The PDK used here is ASAP7 with modified .lib files: the timing, capacitance and power values were changed, while the .lef, .gds and wire RC files are unchanged. All results below are for the modified .lib, and differ from what the original PDK gives.

`config.mk`:
```
export PLATFORM = asap7
export DESIGN_NAME = seq_mul4
export DESIGN_NICKNAME = d
export VERILOG_FILES = /design/src/rtl/seq_mul4.sv
export SDC_FILE = /design/constraint.sdc
export NUM_CORES = 1
export LEC_CHECK = 0
export BUFFER_PORTS_ARGS = -buffer_cell BUFx4_ASAP7_75t_R
export CORE_UTILIZATION = 55
export CORNER = TC
export CTS_CLUSTER_SIZE = 10
export DETAILED_ROUTE_END_ITERATION = 8
export PLACE_DENSITY_LB_ADDON = 0.3
export SYNTH_ARGS = -nofsm -noshare
export SYNTH_HDL_FRONTEND = slang
export SYNTH_SLANG_ARGS = --single-unit
export TC_NLDM_LIB_FILES = /design/modified/asap7sc7p5t_AO_RVT_TT_nldm_211120.lib /design/modified/asap7sc7p5t_INVBUF_RVT_TT_nldm_220122.lib /design/modified/asap7sc7p5t_OA_RVT_TT_nldm_211120.lib /design/modified/asap7sc7p5t_SIMPLE_RVT_TT_nldm_211120.lib /design/modified/asap7sc7p5t_SEQ_RVT_TT_nldm_220123.lib
```
`constraint.sdc`:
```
# times in ps, capacitances in fF
create_clock -name clk -period 1250 [get_ports clk]
set_clock_uncertainty 10 [all_clocks]
set_input_delay 250 -clock clk [delete_from_list [all_inputs] [get_ports clk]]
set_output_delay 250 -clock clk [all_outputs]
set_load 1 [all_outputs]
```
`src/rtl/seq_mul4.sv`:
```
// Sequential shift-and-add unsigned multiplier, WIDTH x WIDTH -> 2*WIDTH, with start/busy/done.
// Optional macro SEQ_MUL4_EARLY_TERM_EN: finish as soon as the remaining multiplier bits are all zero.
module seq_mul4 #(
    parameter int WIDTH = 4,
    parameter int CNT_W = 3
) (
    input  logic               clk,
    input  logic               rst_n,
    input  logic               start,
    input  logic [WIDTH-1:0]   a,
    input  logic [WIDTH-1:0]   b,
    output logic               busy,
    output logic               done,
    output logic [2*WIDTH-1:0] product
);

    typedef enum logic [1:0] {IDLE, RUN, DONE} state_t;

    state_t             state;
    logic [WIDTH-1:0]   m;
    logic [WIDTH-1:0]   acc;
    logic [WIDTH-1:0]   q;
    logic               c;
    logic [CNT_W-1:0]   cnt;

    logic [WIDTH:0]     sum;
    logic [2*WIDTH-1:0] shifted;
    logic [2*WIDTH-1:0] result;
    logic [CNT_W-1:0]   cnt_inc;
    logic               finish;

`ifdef SEQ_MUL4_EARLY_TERM_EN
    logic [WIDTH-1:0]   rest;
    logic [CNT_W-1:0]   k;
`endif

    // Partial-product adder {C,A} = A + M, then one-bit right shift of {C,A,Q}.
    always_comb begin
        // NOTE: every combinational output gets a value on every path, otherwise a latch is inferred.
        sum     = {c, acc} + (q[0] ? {1'b0, m} : '0);
        shifted = {sum, q[WIDTH-1:1]};
        cnt_inc = cnt + 1'b1;
`ifdef SEQ_MUL4_EARLY_TERM_EN
        // Unexamined multiplier bits after this step are q[WIDTH-1-cnt:1].
        rest    = (q >> 1) & ({WIDTH{1'b1}} >> cnt_inc);
        k       = CNT_W'(WIDTH - 1) - cnt;
        finish  = (rest == '0);
        result  = shifted >> k;
`else
        finish  = (cnt == CNT_W'(WIDTH - 1));
        result  = shifted;
`endif
    end

    always_ff @(posedge clk or negedge rst_n) begin
        if (!rst_n) begin
            state   <= IDLE;
            busy    <= 1'b0;
            done    <= 1'b0;
            product <= '0;
            m       <= '0;
            acc     <= '0;
            q       <= '0;
            c       <= 1'b0;
            cnt     <= '0;
        end else begin
            // NOTE: non-blocking assignments so every register updates from pre-edge values.
            case (state)
                IDLE, DONE: begin
                    done <= 1'b0;
                    if (start) begin
                        m     <= a;
                        q     <= b;
                        acc   <= '0;
                        c     <= 1'b0;
                        cnt   <= '0;
                        busy  <= 1'b1;
                        state <= RUN;
                    end else begin
                        busy  <= 1'b0;
                        state <= IDLE;
                    end
                end
                RUN: begin
                    c   <= 1'b0;
                    acc <= shifted[2*WIDTH-1:WIDTH];
                    q   <= shifted[WIDTH-1:0];
                    cnt <= cnt_inc;
                    if (finish) begin
                        product <= result;
                        busy    <= 1'b0;
                        done    <= 1'b1;
                        state   <= DONE;
                    end
                end
                default: begin
                    busy  <= 1'b0;
                    done  <= 1'b0;
                    state <= IDLE;
                end
            endcase
        end
    end

endmodule

```
`asap7_excerpts/config.mk`:
```
# From asap7/config.mk (excerpt)
# The design's config.mk overrides what is set with ?=.
export DONT_USE_CELLS          = *x1p*_ASAP7* *xp*_ASAP7*
export DONT_USE_CELLS          += SDF* ICG*
export IO_PLACER_H             ?= M4
export IO_PLACER_V             ?= M5
export PLACE_DENSITY ?= 0.60
export MIN_ROUTING_LAYER       ?= M2
export MIN_CLK_ROUTING_LAYER   ?= M4
export MAX_ROUTING_LAYER       ?= M7
```
`asap7_excerpts/tech.lef`:
```
# From asap7/lef/asap7_tech_1x_201209.lef (excerpt)
LAYER M2
  TYPE ROUTING ;
  DIRECTION HORIZONTAL ;
  WIDTH 0.018 ;
  PITCH 0.045 0.036 ;
END M2
LAYER M3
  TYPE ROUTING ;
  DIRECTION VERTICAL ;
  PITCH 0.036 ;
  WIDTH 0.018 ;
END M3
LAYER M4
  TYPE ROUTING ;
  DIRECTION HORIZONTAL ;
  PITCH 0.048 ;
  WIDTH 0.024 ;
END M4
LAYER M5
  TYPE ROUTING ;
  DIRECTION VERTICAL ;
  PITCH 0.048 ;
  WIDTH 0.024 ;
END M5
LAYER M6
  TYPE ROUTING ;
  DIRECTION HORIZONTAL ;
  PITCH 0.064 ;
  WIDTH 0.032 ;
END M6
LAYER M7
  TYPE ROUTING ;
  DIRECTION VERTICAL ;
  PITCH 0.064 ;
  WIDTH 0.032 ;
  TYPE ROUTING ;
  DIRECTION VERTICAL ;
END M7
# From asap7/lef/asap7sc7p5t_28_R_1x_220121a.lef (excerpt)
SITE asap7sc7p5t
  CLASS CORE ;
  SIZE 0.054 BY 0.270 ;
END asap7sc7p5t
```
`asap7_excerpts/setRC.tcl`:
```
# From asap7/setRC.tcl (excerpt)
# Resistance in kohm and capacitance in fF, per um of wire. Final timing uses extracted values instead.
set_layer_rc -layer M2 -resistance 4.62311E-02 -capacitance 1.84542E-01
set_layer_rc -layer M3 -resistance 3.63251E-02 -capacitance 1.53955E-01
set_layer_rc -layer M4 -resistance 2.03083E-02 -capacitance 1.89434E-01
set_layer_rc -layer M5 -resistance 1.93005E-02 -capacitance 1.71593E-01
set_layer_rc -layer M6 -resistance 1.18619E-02 -capacitance 1.76146E-01
set_layer_rc -layer M7 -resistance 1.25311E-02 -capacitance 1.47030E-01
set_wire_rc -signal -resistance 3.23151E-02 -capacitance 1.73323E-01
set_wire_rc -clock -resistance 5.13971E-02 -capacitance 1.44549E-01
```
`asap7_excerpts/modified/cells.lib`:
```
/* Modified .lib (not the original ASAP7 values) */
/* Excerpt of the modified library that the flow read. Cells: for some kinds of gate, the type with
   the most instances after synthesis of run 1. Some cells of the worst setup path after synthesis
   of run 1 are included. Some of that path's arcs have their delay table, with only the index
   points near the path's slews and loads. Of an arc's conditions, only those that set its delay on
   the path are kept. Further tables are examples, with their first few index points only. Units and
   nominal conditions, the same in each file, are given once. Other cells, attributes and tables are
   omitted. */
/* /design/modified/asap7sc7p5t_AO_RVT_TT_nldm_211120.lib (modified) */
library (asap7sc7p5t_AO_RVT_TT_nldm_211120) {
  delay_model : table_lookup;
  capacitive_load_unit (1,ff);
  leakage_power_unit : "1pW";
  time_unit : "1ps";
  voltage_unit : "1V";
  nom_voltage : 0.7;
  lu_table_template (delay_template_7x7_x1) {
    variable_1 : input_net_transition;
    variable_2 : total_output_net_capacitance;
  }
  power_lut_template (power_template_7x7_x1) {
    variable_1 : input_transition_time;
    variable_2 : total_output_net_capacitance;
  }
  cell (AO21x1_ASAP7_75t_R) {
    area : 0.08748;
    leakage_power () {
      value : 104.346;
    }
    pin (Y) {
      direction : output;
      function : "(A1 * A2) + (B)";
      timing () {
        related_pin : "A1";
        timing_sense : positive_unate;
        timing_type : combinational;
        cell_rise (delay_template_7x7_x1) {
          index_1 ("5, 10, 20");
          index_2 ("0.72, 1.44");
          values ( \
            "21.877, 26.171", \
            "23.3307, 27.6225", \
            "26.0009, 30.2973" \
          );
        }
      }
      internal_power () {
        related_pin : "B";
        when : "(!A1 * !A2)";
        rise_power (power_template_7x7_x1) {
          index_1 ("5, 10, 20");
          index_2 ("0.72, 1.44");
          values ( \
            "0.158683, 0.165048", \
            "0.152152, 0.158157", \
            "0.145753, 0.150814" \
          );
        }
      }
    }
    pin (A1) {
      direction : input;
      capacitance : 0.4337;
    }
    pin (A2) {
      direction : input;
      capacitance : 0.444616;
    }
    pin (B) {
      direction : input;
      capacitance : 0.445175;
    }
  }
}
/* /design/modified/asap7sc7p5t_INVBUF_RVT_TT_nldm_220122.lib (modified) */
library (asap7sc7p5t_INVBUF_RVT_TT_nldm_211120) {
  lu_table_template (delay_template_7x7_x1) {
    variable_1 : input_net_transition;
    variable_2 : total_output_net_capacitance;
  }
  cell (BUFx2_ASAP7_75t_R) {
    area : 0.0729;
    leakage_power () {
      value : 80.4913;
    }
    pin (Y) {
      direction : output;
      function : "A";
    }
    pin (A) {
      direction : input;
      capacitance : 0.443452;
    }
  }
  cell (BUFx6f_ASAP7_75t_R) {
    area : 0.1458;
    pin (Y) {
      direction : output;
      function : "A";
      timing () {
        related_pin : "A";
        timing_sense : positive_unate;
        timing_type : combinational;
        cell_rise (delay_template_7x7_x1) {
          index_1 ("20, 40");
          index_2 ("2.88, 5.76");
          values ( \
            "38.8592, 43.6004", \
            "48.6793, 53.5657" \
          );
        }
      }
    }
    pin (A) {
      direction : input;
      capacitance : 0.998382;
    }
  }
  cell (INVx1_ASAP7_75t_R) {
    area : 0.04374;
    leakage_power () {
      value : 28.6489;
    }
    pin (Y) {
      direction : output;
      function : "!A";
      timing () {
        related_pin : "A";
        timing_sense : negative_unate;
        timing_type : combinational;
        cell_rise (delay_template_7x7_x1) {
          index_1 ("5, 10, 20");
          index_2 ("0.72, 1.44");
          values ( \
            "14.0215, 19.9777", \
            "17.6597, 23.5803", \
            "23.5342, 30.9953" \
          );
        }
      }
    }
    pin (A) {
      direction : input;
      capacitance : 0.508341;
    }
  }
}
/* /design/modified/asap7sc7p5t_OA_RVT_TT_nldm_211120.lib (modified) */
library (asap7sc7p5t_OA_RVT_TT_nldm_211120) {
  lu_table_template (delay_template_7x7_x1) {
    variable_1 : input_net_transition;
    variable_2 : total_output_net_capacitance;
  }
  cell (OA21x2_ASAP7_75t_R) {
    area : 0.10206;
    leakage_power () {
      value : 177.822;
    }
    pin (Y) {
      direction : output;
      function : "(A1 * B) + (A2 * B)";
      timing () {
        related_pin : "B";
        timing_sense : positive_unate;
        timing_type : combinational;
        when : "(A1 * !A2)";
        cell_rise (delay_template_7x7_x1) {
          index_1 ("10, 20");
          index_2 ("1.44, 2.88, 5.76");
          values ( \
            "46.1166, 53.5054, 66.3553", \
            "50.7171, 58.094, 70.9206" \
          );
        }
      }
    }
    pin (A1) {
      direction : input;
      capacitance : 0.404919;
    }
    pin (A2) {
      direction : input;
      capacitance : 0.42697;
    }
    pin (B) {
      direction : input;
      capacitance : 0.418037;
    }
  }
}
/* /design/modified/asap7sc7p5t_SIMPLE_RVT_TT_nldm_211120.lib (modified) */
library (asap7sc7p5t_SIMPLE_RVT_TT_nldm_211120) {
  lu_table_template (delay_template_7x7_x1) {
    variable_1 : input_net_transition;
    variable_2 : total_output_net_capacitance;
  }
  power_lut_template (power_template_7x7_x1) {
    variable_1 : input_transition_time;
    variable_2 : total_output_net_capacitance;
  }
  cell (AND2x2_ASAP7_75t_R) {
    area : 0.08748;
    leakage_power () {
      value : 148.288;
    }
    pin (Y) {
      direction : output;
      function : "(A * B)";
      timing () {
        related_pin : "A";
        timing_sense : positive_unate;
        timing_type : combinational;
        cell_rise (delay_template_7x7_x1) {
          index_1 ("5, 10, 20");
          index_2 ("1.44, 2.88, 5.76");
          values ( \
            "31.1983, 36.9513, 46.9465", \
            "33.1431, 38.8787, 48.9124", \
            "36.8495, 42.5753, 52.5834" \
          );
        }
      }
      internal_power () {
        related_pin : "B";
        rise_power (power_template_7x7_x1) {
          index_1 ("5, 10, 20");
          index_2 ("1.44, 2.88, 5.76");
          values ( \
            "0.269649, 0.281857, 0.294357", \
            "0.264441, 0.276515, 0.289301", \
            "0.255059, 0.262066, 0.273218" \
          );
        }
      }
    }
    pin (A) {
      direction : input;
      capacitance : 0.381828;
    }
    pin (B) {
      direction : input;
      capacitance : 0.415794;
    }
  }
  cell (FAx1_ASAP7_75t_R) {
    area : 0.20412;
    leakage_power () {
      value : 201.58;
    }
    pin (CON) {
      direction : output;
      function : "(!A * !B) + (!A * !CI) + (!B * !CI)";
      timing () {
        related_pin : "B";
        timing_sense : negative_unate;
        timing_type : combinational;
        when : "(!A * CI)";
        cell_rise (delay_template_7x7_x1) {
          index_1 ("20, 40, 80");
          index_2 ("0.72, 1.44, 2.88, 5.76");
          values ( \
            "39.5188, 48.7614, 66.7024, 102.17", \
            "49.2931, 58.7006, 76.6441, 112.195", \
            "64.1617, 76.5939, 97.6063, 133.441" \
          );
        }
      }
    }
    pin (SN) {
      direction : output;
      function : "(A * B * !CI) + (A * !B * CI) + (!A * B * CI) + (!A * !B * !CI)";
    }
    pin (A) {
      direction : input;
      capacitance : 1.4433;
    }
    pin (B) {
      direction : input;
      capacitance : 1.5774;
    }
    pin (CI) {
      direction : input;
      capacitance : 1.18062;
    }
  }
  cell (NAND2x1_ASAP7_75t_R) {
    area : 0.08748;
    leakage_power () {
      value : 53.8289;
    }
    pin (Y) {
      direction : output;
      function : "(!A) + (!B)";
      timing () {
        related_pin : "A";
        timing_sense : negative_unate;
        timing_type : combinational;
        cell_rise (delay_template_7x7_x1) {
          index_1 ("5, 10");
          index_2 ("0.72, 1.44, 2.88");
          values ( \
            "11.311, 14.542, 20.8439", \
            "13.1808, 16.5179, 22.7987" \
          );
        }
      }
    }
    pin (A) {
      direction : input;
      capacitance : 0.752539;
    }
    pin (B) {
      direction : input;
      capacitance : 0.752652;
    }
  }
  cell (NOR2x1_ASAP7_75t_R) {
    area : 0.08748;
    leakage_power () {
      value : 54.9821;
    }
    pin (Y) {
      direction : output;
      function : "(!A * !B)";
      timing () {
        related_pin : "A";
        timing_sense : negative_unate;
        timing_type : combinational;
        cell_rise (delay_template_7x7_x1) {
          index_1 ("5, 10");
          index_2 ("0.72, 1.44");
          values ( \
            "15.4786, 20.1577", \
            "17.9862, 22.7023" \
          );
        }
      }
    }
    pin (A) {
      direction : input;
      capacitance : 0.720979;
    }
    pin (B) {
      direction : input;
      capacitance : 0.73237;
    }
  }
  cell (OR2x2_ASAP7_75t_R) {
    area : 0.08748;
    leakage_power () {
      value : 165.205;
    }
    pin (Y) {
      direction : output;
      function : "(A) + (B)";
    }
    pin (A) {
      direction : input;
      capacitance : 0.456045;
    }
    pin (B) {
      direction : input;
      capacitance : 0.468688;
    }
  }
  cell (OR3x1_ASAP7_75t_R) {
    area : 0.08748;
    pin (Y) {
      direction : output;
      function : "(A) + (B) + (C)";
      timing () {
        related_pin : "C";
        timing_sense : positive_unate;
        timing_type : combinational;
        cell_fall (delay_template_7x7_x1) {
          index_1 ("80, 160");
          index_2 ("1.44, 2.88, 5.76");
          values ( \
            "82.116, 93.661, 113.194", \
            "97.2209, 109.404, 129.659" \
          );
        }
      }
    }
    pin (A) {
      direction : input;
      capacitance : 0.532358;
    }
    pin (B) {
      direction : input;
      capacitance : 0.497756;
    }
    pin (C) {
      direction : input;
      capacitance : 0.498013;
    }
  }
  cell (TIEHIx1_ASAP7_75t_R) {
    area : 0.04374;
    leakage_power () {
      value : 0.666393;
    }
    pin (H) {
      direction : output;
      function : "1";
    }
  }
  cell (XNOR2x2_ASAP7_75t_R) {
    area : 0.16038;
    leakage_power () {
      value : 156.114;
    }
    pin (Y) {
      direction : output;
      function : "(A * B) + (!A * !B)";
      timing () {
        related_pin : "B";
        timing_sense : negative_unate;
        timing_type : combinational;
        when : "!A";
        cell_fall (delay_template_7x7_x1) {
          index_1 ("80, 160");
          index_2 ("1.44, 2.88");
          values ( \
            "70.2529, 75.5651", \
            "81.8806, 87.2126" \
          );
        }
      }
    }
    pin (A) {
      direction : input;
      capacitance : 0.758671;
    }
    pin (B) {
      direction : input;
      capacitance : 0.733471;
    }
  }
}
/* /design/modified/asap7sc7p5t_SEQ_RVT_TT_nldm_220123.lib (modified) */
library (asap7sc7p5t_SEQ_RVT_TT_nldm_220123) {
  lu_table_template (delay_template_7x7) {
    variable_1 : input_net_transition;
    variable_2 : total_output_net_capacitance;
  }
  power_lut_template (passive_power_template_7x1) {
    variable_1 : input_transition_time;
  }
  cell (DFFASRHQNx1_ASAP7_75t_R) {
    area : 0.37908;
    leakage_power () {
      value : 236.615;
    }
    pin (QN) {
      direction : output;
      function : "IQN";
      timing () {
        related_pin : "CLK";
        timing_sense : non_unate;
        timing_type : rising_edge;
        cell_fall (delay_template_7x7) {
          index_1 ("5, 10, 20");
          index_2 ("1.44, 2.88, 5.76, 11.52");
          values ( \
            "109.29, 126.366, 151.613, 192.249", \
            "112.533, 129.617, 154.864, 195.509", \
            "118.848, 135.936, 161.187, 201.835" \
          );
        }
      }
    }
    pin (CLK) {
      direction : input;
      capacitance : 0.356432;
      internal_power () {
        when : "(!D * !RESETN * !SETN * !QN)";
        rise_power (passive_power_template_7x1) {
          index_1 ("5, 10, 20");
          values ( \
            "0.475285, 0.470112, 0.461426" \
          );
        }
      }
    }
    pin (D) {
      direction : input;
      capacitance : 0.432493;
    }
    pin (RESETN) {
      direction : input;
      capacitance : 0.569638;
    }
    pin (SETN) {
      direction : input;
      capacitance : 0.831176;
    }
    ff (IQN,IQNN) {
      clear : "!SETN";
      clocked_on : "CLK";
      next_state : "!D";
      preset : "!RESETN";
    }
  }
}
```
(results with the modified .lib)
Yosys cells after proc, flatten, opt, wreduce, memory -nomap -nowiden

Index checks and enable logic that the tools add are counted.
W data, S select, Z words.

Bits of input ports: 11
Register bits after elaboration: 28
Word-level logic and storage cells: 39

Add/subtract/negate cells: 2
Eq/ne operators: 5
Muxes and demuxes: 17
Reduce and logical (&&, ||, !) cells: 6

Operator list:

| cell                  | number |
|---|---|
| $pmux W4 S2           | 2 |
| $mux W4               | 3 |
| $mux W1               | 6 |
| $pmux W3 S2           | 1 |
| $reduce_and A2 Y1     | 3 |
| $add A5 B4 Y5         | 1 |
| $ne A2 B2 Y1 const B  | 2 |
| $pmux W1 S2           | 2 |
| $pmux W2 S2           | 1 |
| $add A3 B1 Y3 const B | 1 |
| $eq A3 B2 Y1 const B  | 1 |
| $mux W3               | 1 |
| $eq A2 B1 Y1 const B  | 1 |
| $eq A2 B2 Y1 const B  | 1 |
| $logic_not A2 Y1      | 1 |
| $mux W2               | 1 |
| $reduce_bool A2 Y1    | 1 |
| $reduce_or A2 Y1      | 1 |

Depth between registers and ports, before layout

Gate-level depths: netlist of run 1.

Depth after elaboration: 4
Mapped depth: 7
Depth with buffers taken out: 6

Worst setup path after synthesis of run 1

Ideal clock, no wire load.

Kind: reg-to-reg
Start point: register q[0]
End point: register product[5]
Setup slack: 683.2 ps
Required time: 1202.6 ps
Stages on the path, launching flop included: 8
Buffers on the path: 1
Data arrival time: 519.4 ps
Cells stage by stage: DFFASRHQNx1 OR3x1 FAx1 XNOR2x2 XNOR2x2 OR2x2 OA21x2 BUFx6f

Longest elaborated chain between the ends: 2

RTL lines:

| what                   | RTL line | text |
|---|---|---|
| from (decl)            | 22       | `logic [WIDTH-1:0] q;` |
| from (signal assigned) | 87       | `q <= shifted[WIDTH-1:0];` |
| $mux W4                | 40       | `sum = {c, acc} + (q[0] ? {1'b0, m} : '0);` |
| $add A5 B4 Y5          | 40       |  |
| to (signal assigned)   | 90       | `product <= result;` |
| to (decl)              | 14       | `output logic [2*WIDTH-1:0] product` |

No other way between the ends.
A chain may end at the register's enable or synchronous reset.

Use of the excerpt's cells after synthesis of run 1

Cells by type:

| cell                          | number | total area (um2) |
|---|---|---|
| DFFASRHQNx1                   | 25     | 9.477 |
| INVx1                         | 19     | 0.831 |
| AO21x1                        | 12     | 1.050 |
| AND2x2                        | 10     | 0.875 |
| BUFx2                         | 7      | 0.510 |
| OA21x2                        | 6      | 0.612 |
| NAND2x1                       | 6      | 0.525 |
| XNOR2x2                       | 5      | 0.802 |
| OR2x2                         | 5      | 0.437 |
| BUFx6f                        | 4      | 0.583 |
| OR3x1                         | 3      | 0.262 |
| NOR2x1                        | 2      | 0.175 |
| FAx1                          | 1      | 0.204 |
| TIEHIx1                       | 1      | 0.044 |
| types not in the excerpt (11) | 24     | 3.003 |
| all cells                     | 130    | 19.391 |

Slew, load and delay along the worst setup path after synthesis of run 1

Ideal clock, no wire load.

Kind: reg-to-reg
Clock arrival at the launching flip-flop: 0.0 ps

Arcs:

| cell        | timing arc | edge in and out | slew at the input (ps) | fanout | load capacitance (fF) | cell delay (ps) |
|---|---|---|---|---|---|---|
| DFFASRHQNx1 | CLK -> QN  | rise -> fall    | 0.0                    | 7      | 3.74                  | 130.7 |
| OR3x1       | C -> Y     | fall -> fall    | 82.0                   | 2      | 1.95                  | 86.6 |
| FAx1        | B -> CON   | fall -> rise    | 40.1                   | 5      | 2.34                  | 70.0 |
| XNOR2x2     | B -> Y     | rise -> fall    | 105.7                  | 1      | 0.65                  | 71.1 |
| XNOR2x2     | B -> Y     | fall -> rise    | 15.8                   | 2      | 0.83                  | 44.2 |
| OR2x2       | B -> Y     | rise -> rise    | 14.9                   | 1      | 0.42                  | 35.1 |
| OA21x2      | B -> Y     | rise -> rise    | 13.9                   | 1      | 1.00                  | 45.7 |
| BUFx6f      | A -> Y     | rise -> rise    | 22.6                   | 1      | 0.43                  | 36.1 |

Data arrival time: 519.4 ps
Required time: 1202.6 ps
Setup slack: 683.2 ps

(results with the modified .lib)
==> run metrics, run 1 <==
first-pass GRT wire length 548 um; Iteration-0 DRC Markers 36; Hold Path Class reg2reg; Total Wirelength 315 um; final hold slack 100 ps; Layout area overhead 18.8%; fraction of layout cells with a size suffix above 1 35.3%; M3 WL 158 um; fin crit period 716 ps; Hold Crit Start q[3]; reg2reg start q[0]; slew margin rel. 49.8%; Clock Path Buffers 2; CP peak stage delay 163 ps; Worst setup EP type output pin; Power Dens Cells 7690 mW/mm2; CP arrival 456 ps; fin cells 209; TritonRoute pass-1 iters 3; post-synthesis cell type count 25; total track usage 7.04%; max_cap viols 0; unrepaired setup endpoints after global routing no; Fin. Hold Viols 0; Worst-Margin Slew 161 ps; max-slew violations 0; Vias/cell 5.87; Worst-Skew Late Latency 99 ps; n_diodes 0; fin nets 180; ANT nets after route 0; CP bufs+invs 2; setup repair bufs after CTS 0; width of the die 7.94 um; DR vias ~1.2k; worst endpoint required time slightly below 1000 ps; grt total ovfl 0; post_cts resized 0; vias in the first global route 1203; pre-CTS WS 670 ps; total CTS buffers 3; # setup viols final 0; syn_area_per_cell 0.149 um2; area of the multi-input gates 7.74 um2; Die Y 7.94 um; Reg area between 9 and 10 um2; Initial Util 58.1%; core area roughly 33 um2; M4 routed WL 30 um; port buffer count 20; Setup CP Type reg2out; fill count 186; RePlAce Congestion 0.523; Post-DP HPWL 245 um; CP max stage cell DFFASRHQNx1; clk slew on worst S/H paths just over 70 ps; Seq cells post-synth 25; Crit path max-delay family buffers and inverters; DRC errors left 0; mapped cell area 19.4 um2; Yosys warning total 1; Levels on crit path 2; RR Endpoint acc[3]; Hold Path End product[2]; CTS tree built; Clock Tree Root BUFx2; status completed; FMAX 1.40 GHz; M2 wire length 118 um; total power 0.000177 W; total negative slack 0 ps; Worst Reg-to-Reg Cells 5; element type at the critical path start flip-flop; Static Leak 11.7 nW; worst-path cell chain INVx1 > BUFx4; Mapped Cells 130; placed cell count 205; Num Clock Sinks 25; Die ar. 63.0 um2; post-synthesis sequential area ratio 48.9%; largest net degree at the start of global routing 26; Post-CTS Hold Buffers 0; H-tree levels 1; crit share post-route 57.3%; WL/cell 1.51 um; number of cells on the worst hold path 1; R2R setup slack 668 ps; io pins 21; Rows 21; setup ws final between 500 and 600 ps; worst-path fanout max 8; Worst VDD drop 0.00505 V
==> cell families (layout without fill, tap and decap cells) <==
logic type / count (synthesis) / after routing / share of synthesized area [%]
AO/OA/AOI/OAI: 36 / 36 / 21.1
buffers and inverters: 32 / 45 / 11.0
AND/OR/NAND/NOR: 30 / 30 / 13.7
other: 1 / 25 / 0.226
XOR/XNOR: 5 / 5 / 4.14
flip-flops: 25 / 25 / 48.9
adder cells (fa/ha/maj): 1 / 1 / 1.05
==> synthesized netlist by cell type, drive strengths merged <==
library cell   n  area share, %
AO32           6            3.6
OR2            5            2.3
OA31           2            2.3
NOR2           2           0.90
BUF           11            5.6
INV           21            5.3
XNOR2          5            4.1
TIEHI          1           0.23
NAND2          6            2.7
OA21           6            3.2
DFFASRHQN     25             49
AND3           3            1.4
OA22           2            1.5
FA             1            1.1
AOI21          1           0.60
OR3            3            1.4
OA211          3            1.8
AO221          2            1.5
AND2          10            4.5
AO21          12            5.4
OAI21          2            1.2
OR5            1           0.60
==> power by group <==
part	total, W	switching [W]	internal (W)
Sequential	0.0000789	0.00000844	0.0000705
Combinational	0.0000834	0.0000238	0.0000596
Clock	0.0000148	0.00000593	0.00000885
Total	0.000177	0.0000382	0.000139
==> per-layer routing <==
metal | track usage, % | vias to the layer above | part of all wire [%]
M7 | 0 | - | 0
M6 | 0 | 0 | 0
M2 | 15.5 | 667 | 37
M5 | 1.86 | 0 | 2.9
M3 | 14.7 | 77 | 50
M4 | 2.27 | 12 | 9.5
M1 | - | 471 | -
==> layout make-up <==
cell class	instances	area share, %
inverters	21	4.49
repair buffers	20	8.86
multi-input cells	72	33.6
well taps	42	5.32
tie cells	25	4.75
flip-flops and latches	25	41.1
clock buffers	4	1.84
==> metrics by stage <==
stage / utilization (%) / instance area [um2]
6_report: 69.0 / 23.0
3_5_place_dp: 67.8 / 22.6
3_3_place_gp: 67.8 / 22.6
5_1_grt: 69.0 / 23.0
2_1_floorplan: - / 20.4
4_1_cts: 69.0 / 23.0
==> worst max-delay path by stage <==
| stage | from | to | slack, ps |
|---|---|---|---|
| after floorplan | q[0] | product[5] | 683 |
| after global placement | state[0] | busy | 677 |
| after detailed placement | state[0] | busy | 670 |
| after CTS | state[0] | busy | 534 |
| after global routing | state[0] | busy | 513 |
| final | state[0] | busy | 534 |
==> cell usage in the layout (no fill, tap or decap), types with 2 or more instances in the layout <==
cell         count
OA211x2          3
AO32x1           6
NAND2x1          6
TIEHIx1         25
OA22x2           2
INVx1           19
OR2x2            5
AND2x2          10
XNOR2x2          5
BUFx2            3
DFFASRHQNx1     25
BUFx4           20
AO221x1          2
OA31x2           2
AO21x1          12
OA21x2           6
AND3x1           3
OAI21x1          2
OR3x1            3
NOR2x1           2
==> sequential cells by signal, summed over array words and instances, names as in the netlist <==
signal / cells
m: 4
product: 8
done: 1
state: 1
q: 4
cnt: 3
acc: 4
Note: power is estimated with default switching activity, not from simulation.
==> run 2: changes to the inputs <==
==> constraint.sdc (replaced) <==
# times in ps, capacitances in fF
create_clock -name clk -period 730 [get_ports clk]
set_clock_uncertainty 10 [all_clocks]
set_input_delay 146 -clock clk [delete_from_list [all_inputs] [get_ports clk]]
set_output_delay 146 -clock clk [all_outputs]
set_load 1 [all_outputs]
(results with the modified .lib)
==> run 2 against run 1 <==
Final cell count is the same; combinational power grew 73%; non-clock buffer count is the same; critical path depth is the same; global-route usage shrank 0.33 points.
==> run metrics, run 2 (synthesis gave the netlist of run 1 again) <==
total CTS buffers 3 (unchanged); M3 WL 162 um (+2.5%); WL/cell 1.52 um (+0.63%); Setup CP Type reg2out; Die Y 7.94 um (unchanged); M4 routed WL 36 um (+20%); Iteration-0 DRC Markers 40 (+11%); RR Endpoint product[7]; final hold slack 24.8 ps (-75.3 ps); # setup viols final 0 (unchanged); post_cts resized 0 (unchanged); worst-path cell chain INVx1 > BUFx4; DRC errors left 0 (unchanged); Static Leak 11.6 nW (-1.2%); Die ar. 63.0 um2 (unchanged); fin crit period 612 ps; M2 wire length 109 um (-7.6%); largest net degree at the start of global routing 26 (unchanged); Num Clock Sinks 25 (unchanged); worst endpoint required time 574 ps (-416 ps); core area 33.4 um2 (unchanged); commonest cells after routing, fill and taps aside DFFASRHQNx1 (25), TIEHIx1 (25), BUFx4 (20), INVx1 (19), AO21x1 (12); ANT nets after route 0 (unchanged); io pins 21 (unchanged); Biggest register product; status completed; crit path launch state[0]; fin nets 180 (unchanged); slew margin rel. 48.9% (-0.93 points); Total Wirelength 317 um (+0.63%); Worst VDD drop 0.00717 V (+42%); fin cells 209 (unchanged); Fin. Hold Viols 0 (unchanged); clk slew on worst S/H paths 66 ps (-6 ps); port buffer count 20 (unchanged); first-pass GRT wire length 519 um (-5.3%); max_cap viols 0 (unchanged); post-layout util 68.6% (-0.39 points); Vias/cell 6.06 (+3.2%); width of the die 7.94 um (unchanged); max-slew violations 0 (unchanged); CP max stage cell DFFASRHQNx1; Clock Path Buffers 2 (unchanged); fraction of layout cells with a size suffix above 1 35.3% (unchanged); CTS tree built; placed cell count 205 (unchanged); CP bufs+invs 2 (unchanged); reg2reg start q[0]; CP arrival 456 ps (about the same); grt total ovfl 0 (unchanged); total negative slack 0 ps (unchanged); Hold Path Class in2async; Power Dens Cells 13000 mW/mm2 (+69%); R2R setup slack 143 ps (-525 ps); crit share post-route 83.8%; RePlAce Congestion 0.482 (-7.8%); element type at the critical path start flip-flop; setup repair bufs after CTS 0 (unchanged); unrepaired setup endpoints after global routing no; Worst Reg-to-Reg Cells 5 (unchanged); pre-CTS WS 158 ps (-512 ps); number of flip-flops in the largest register 8 (unchanged); Crit path max-delay family buffers and inverters; worst-path fanout max 8 (unchanged); total track usage 6.71% (-0.33 points); Layout area overhead 18.1%; Post-CTS Hold Buffers 0 (unchanged); setup ws final 118 ps (-416 ps); Rows 21 (unchanged); CP peak stage delay 161 ps (-2 ps); Worst-Margin Slew 164 ps (+2.96 ps); TritonRoute pass-1 iters 2 (-1); Initial Util 58.1% (unchanged); H-tree levels 1 (unchanged); Worst setup EP type output pin; n_diodes 0 (unchanged); DR vias 1266 (+3.2%); Worst-Skew Late Latency 95 ps (-3 ps); vias in the first global route 1206 (+0.25%); Clock Tree Root BUFx2; Post-DP HPWL 247 um (+0.82%); FMAX ~1.6 GHz
-- run 2: cell types whose count changed in the layout (fill, tap and decap cells not counted) --
cell	before	now
BUFx2	3	4
BUFx10	1	0
-- run 2: per-stage QoR --
stage                     area (um2)  power [W]
after floorplan                 20.4   0.000274
after global placement          22.6   0.000279
after detailed placement        22.6   0.000281
after CTS                       22.9   0.000297
after global routing            22.9   0.000304
final                           22.9   0.000297
-- run 2: how the worst max path moves through the flow --
stage | to | slack, ps | cells after the start
floorplan | product[5] | 163 | 7
global placement | acc[3] | 174 | 5
detailed placement | acc[3] | 158 | 5
CTS | busy | 120 | 2
global route | busy | 98 | 2
finish | busy | 118 | 2
-- run 2: cell type report --
| cell class | instances | area [um2] |
|---|---|---|
| sequential | 25 | 9.48 |
| inverter | 21 | 1.04 |
| tap | 42 | 1.22 |
| multi-input combinational | 72 | 7.74 |
| fill | 176 | 10.5 |
| tie | 25 | 1.09 |
| timing repair buffer | 20 | 2.04 |
| clock buffer | 4 | 0.292 |
-- run 2: routing by layer --
metal / part of all wire (%) / global-route usage, % / vias to the layer above
M1: - / - / 471
M6: 0 / 0 / 0
M3: 51 / 14.2 / 77
M4: 11 / 2.41 / 11
M7: 0 / 0 / -
M2: 34 / 14.2 / 707
M5: 2.8 / 1.93 / 0
-- run 2: where the power goes --
part | switching, W | internal [W]
Clock | 0.00000953 | 0.00000837
Combinational | 0.0000413 | 0.000102
Sequential | 0.0000147 | 0.000121
Total | 0.0000656 | 0.000231
==> run 3: changes to the inputs <==
--- a/config.mk
+++ b/config.mk
@@ -6,7 +6,7 @@
 export NUM_CORES = 1
 export LEC_CHECK = 0
 export BUFFER_PORTS_ARGS = -buffer_cell BUFx4_ASAP7_75t_R
-export CORE_UTILIZATION = 55
+export CORE_UTILIZATION = 51
 export CORNER = TC
 export CTS_CLUSTER_SIZE = 10
 export DETAILED_ROUTE_END_ITERATION = 8
==> constraint.sdc (replaced) <==
# times in ps, capacitances in fF
create_clock -name clk -period 510 [get_ports clk]
set_clock_uncertainty 10 [all_clocks]
set_input_delay 102 -clock clk [delete_from_list [all_inputs] [get_ports clk]]
set_output_delay 102 -clock clk [all_outputs]
set_load 1 [all_outputs]
(results with the modified .lib)
==> run 3 against run 2 <==
The flow now finishes with violations (setup timing); sequential power up 39%; routed wire length up 4.4%; hold slack worse by 17 ps; largest power group unchanged; sequential cell count unchanged; die area up 5.9%; critical endpoint is now product[7]; clock power up 48%; design area up 5.4%.
==> run metrics, run 3 (synthesis gave the netlist of run 1 again) <==
Biggest register product; Worst-Margin Slew 116 ps (-47.7 ps); CP endpoint product[7]; crit share post-route 107%; Worst setup EP type flip-flop; Hold Path Class in2async; M2 wire length 118 um (+8.3%); DR vias 1292 (+2.1%); fill count 183 (+4.0%); FMAX ~1.8 GHz; TritonRoute pass-1 iters 3 (+1); worst-path cell chain OR3x1 > FAx1 > OA21x2 > OA211x2 > OA31x2; M4 routed WL 35 um (-2.8%); width of the die 8.17 um (+2.9%); Static Leak 12.6 nW (+8.5%); core area 36.2 um2 (+8.6%); Initial Util 53.5% (-4.6 points); Reg area 9.48 um2 (unchanged); first-pass GRT wire length 559 um (+7.7%); number of flip-flops in the largest register 8 (unchanged); Crit path max-delay family compound AO/OA/AOI/OAI gates; CP max stage cell DFFASRHQNx1; Levels on crit path 5 (+3); WL/cell 1.48 um (-2.1%); Total Wirelength 331 um (+4.4%); Placement Cell Area 23.5 um2 (+3.7%); ANT nets after route 0 (unchanged); Worst VDD drop 0.00469 V (-35%); Post-DP HPWL 267 um (+7.9%); post-route design area 24.1 um2 (+5.4%); clk slew on worst S/H paths 75 ps (+9 ps); final hold slack 7.77 ps (-17.0 ps); RePlAce Congestion 0.487 (+1.0%); slew margin rel. 63.8% (+15 points); Num Clock Sinks 25 (unchanged); CTS tree built; CP bufs+invs 0 (-2); grt total ovfl 0 (unchanged); area of the multi-input gates 7.76 um2 (+0.19%); Vias/cell 5.79 (-4.4%); worst endpoint required time 574 ps (about the same); total track usage 6.69% (-0.028 points); Worst Reg-to-Reg Cells 5 (unchanged); commonest cells after routing, fill and taps aside DFFASRHQNx1 (25), TIEHIx1 (25), BUFx4 (19), INVx1 (18), AO21x1 (12); Worst-Skew Late Latency 100 ps (+4 ps); port buffer count 20 (unchanged); total CTS buffers 3 (unchanged); Rows 22 (+4.8%); total power 0.000451 W (+52%); crit path launch q[0]; Fin. Hold Viols 0 (unchanged); Layout area overhead 24.5%; reg2reg start q[0]; fin nets 192 (+6.7%); Iteration-0 DRC Markers 7 (-83%); CP arrival 612 ps (+156 ps); unrepaired setup endpoints after global routing yes; Die ar. 66.7 um2 (+5.9%); vias in the first global route 1266 (+5.0%); setup ws final -38.0 ps (-156 ps); max-slew violations 0 (unchanged); H-tree levels 1 (unchanged); Clock Tree Root BUFx2; CP peak stage delay 150 ps (-10 ps); largest net degree at the start of global routing 26 (unchanged); M3 WL 163 um (+0.62%); worst-path fanout max 5 (-3); element type at the critical path start flip-flop; failing checks setup timing; # setup viols final 3 (+3); max_cap viols 0 (unchanged); Clock Path Buffers 2 (unchanged); RR Endpoint product[7]; fin crit period about 550 ps; Setup CP Type reg2reg; DRC errors left 0 (unchanged); Power Dens Cells 18700 mW/mm2 (+44%); fraction of layout cells with a size suffix above 1 40.8% (+5.5 points); R2R setup slack -38 ps (-181 ps); status finished with violations; Die Y 8.17 um (+2.9%); n_diodes 0 (unchanged); io pins 21 (unchanged)
==> run 3: stage by stage <==
step           util (%)  instances  setup slack [ps]  TNS (ps)
2_1_floorplan         -        154             -47.9      -113
3_3_place_gp       64.7        216             -16.3     -41.7
6_report           66.6        223             -38.0      -104
5_1_grt            66.6        223             -48.5      -136
4_1_cts            66.2        222             -36.1      -107
3_5_place_dp       64.7        216             -30.7     -83.2
==> run 3: cell type report <==
cell class	count	area share [%]
Clock inverter	1	0.362
Tie cell	25	4.53
Sequential cell	25	39.3
Clock buffer	3	0.906
Inverter	21	4.47
Timing Repair Buffer	32	13.0
Multi-Input combinational cell	72	32.1
Tap cell	44	5.31
==> run 3: worst reg2reg max path: cells and delay by family (launching register included) <==
| kind | cells | stage delay, ps |
|---|---|---|
| AO/OA/AOI/OAI | 3 | 209 |
| adder cells (fa/ha/maj) | 1 | 74 |
| flip-flops | 1 | 150 |
| AND/OR/NAND/NOR | 1 | 81 |
==> run 3: worst min-delay path by stage <==
stage | cells past startpoint | slack, ps | endpoint | from
after floorplan | 0 | 52 | acc[0] | rst_n
after global placement | 1 | 105 | product[2] | q[3]
after detailed placement | 1 | 107 | product[2] | q[3]
after CTS | 2 | 9 | product[4] | rst_n
after global routing | 2 | 6 | q[2] | rst_n
final | 2 | 8 | product[4] | rst_n
==> run 3: power by group <==
| part | switching (W) | leakage [nW] | internal, W |
|---|---|---|---|
| Combinational | 0.0000693 | 8.84 | 0.000168 |
| Sequential | 0.0000144 | 3.54 | 0.000173 |
| Clock | 0.0000153 | 0.178 | 0.0000112 |
==> run 3: metal layers <==
metal  track usage, %  part of all wire (%)
M7                  0                     0
M2               14.0                    36
M5               2.66                   3.9
M4               1.98                    11
M6                  0                     0
M3               14.1                    49
==> run 3: timing repair <==
action	in CTS	in global routing
hold buffers	1	0
resized for setup	4	2
setup buffers	1	1
setup endpoints to repair	4	4
endpoints found under the hold margin	25	0
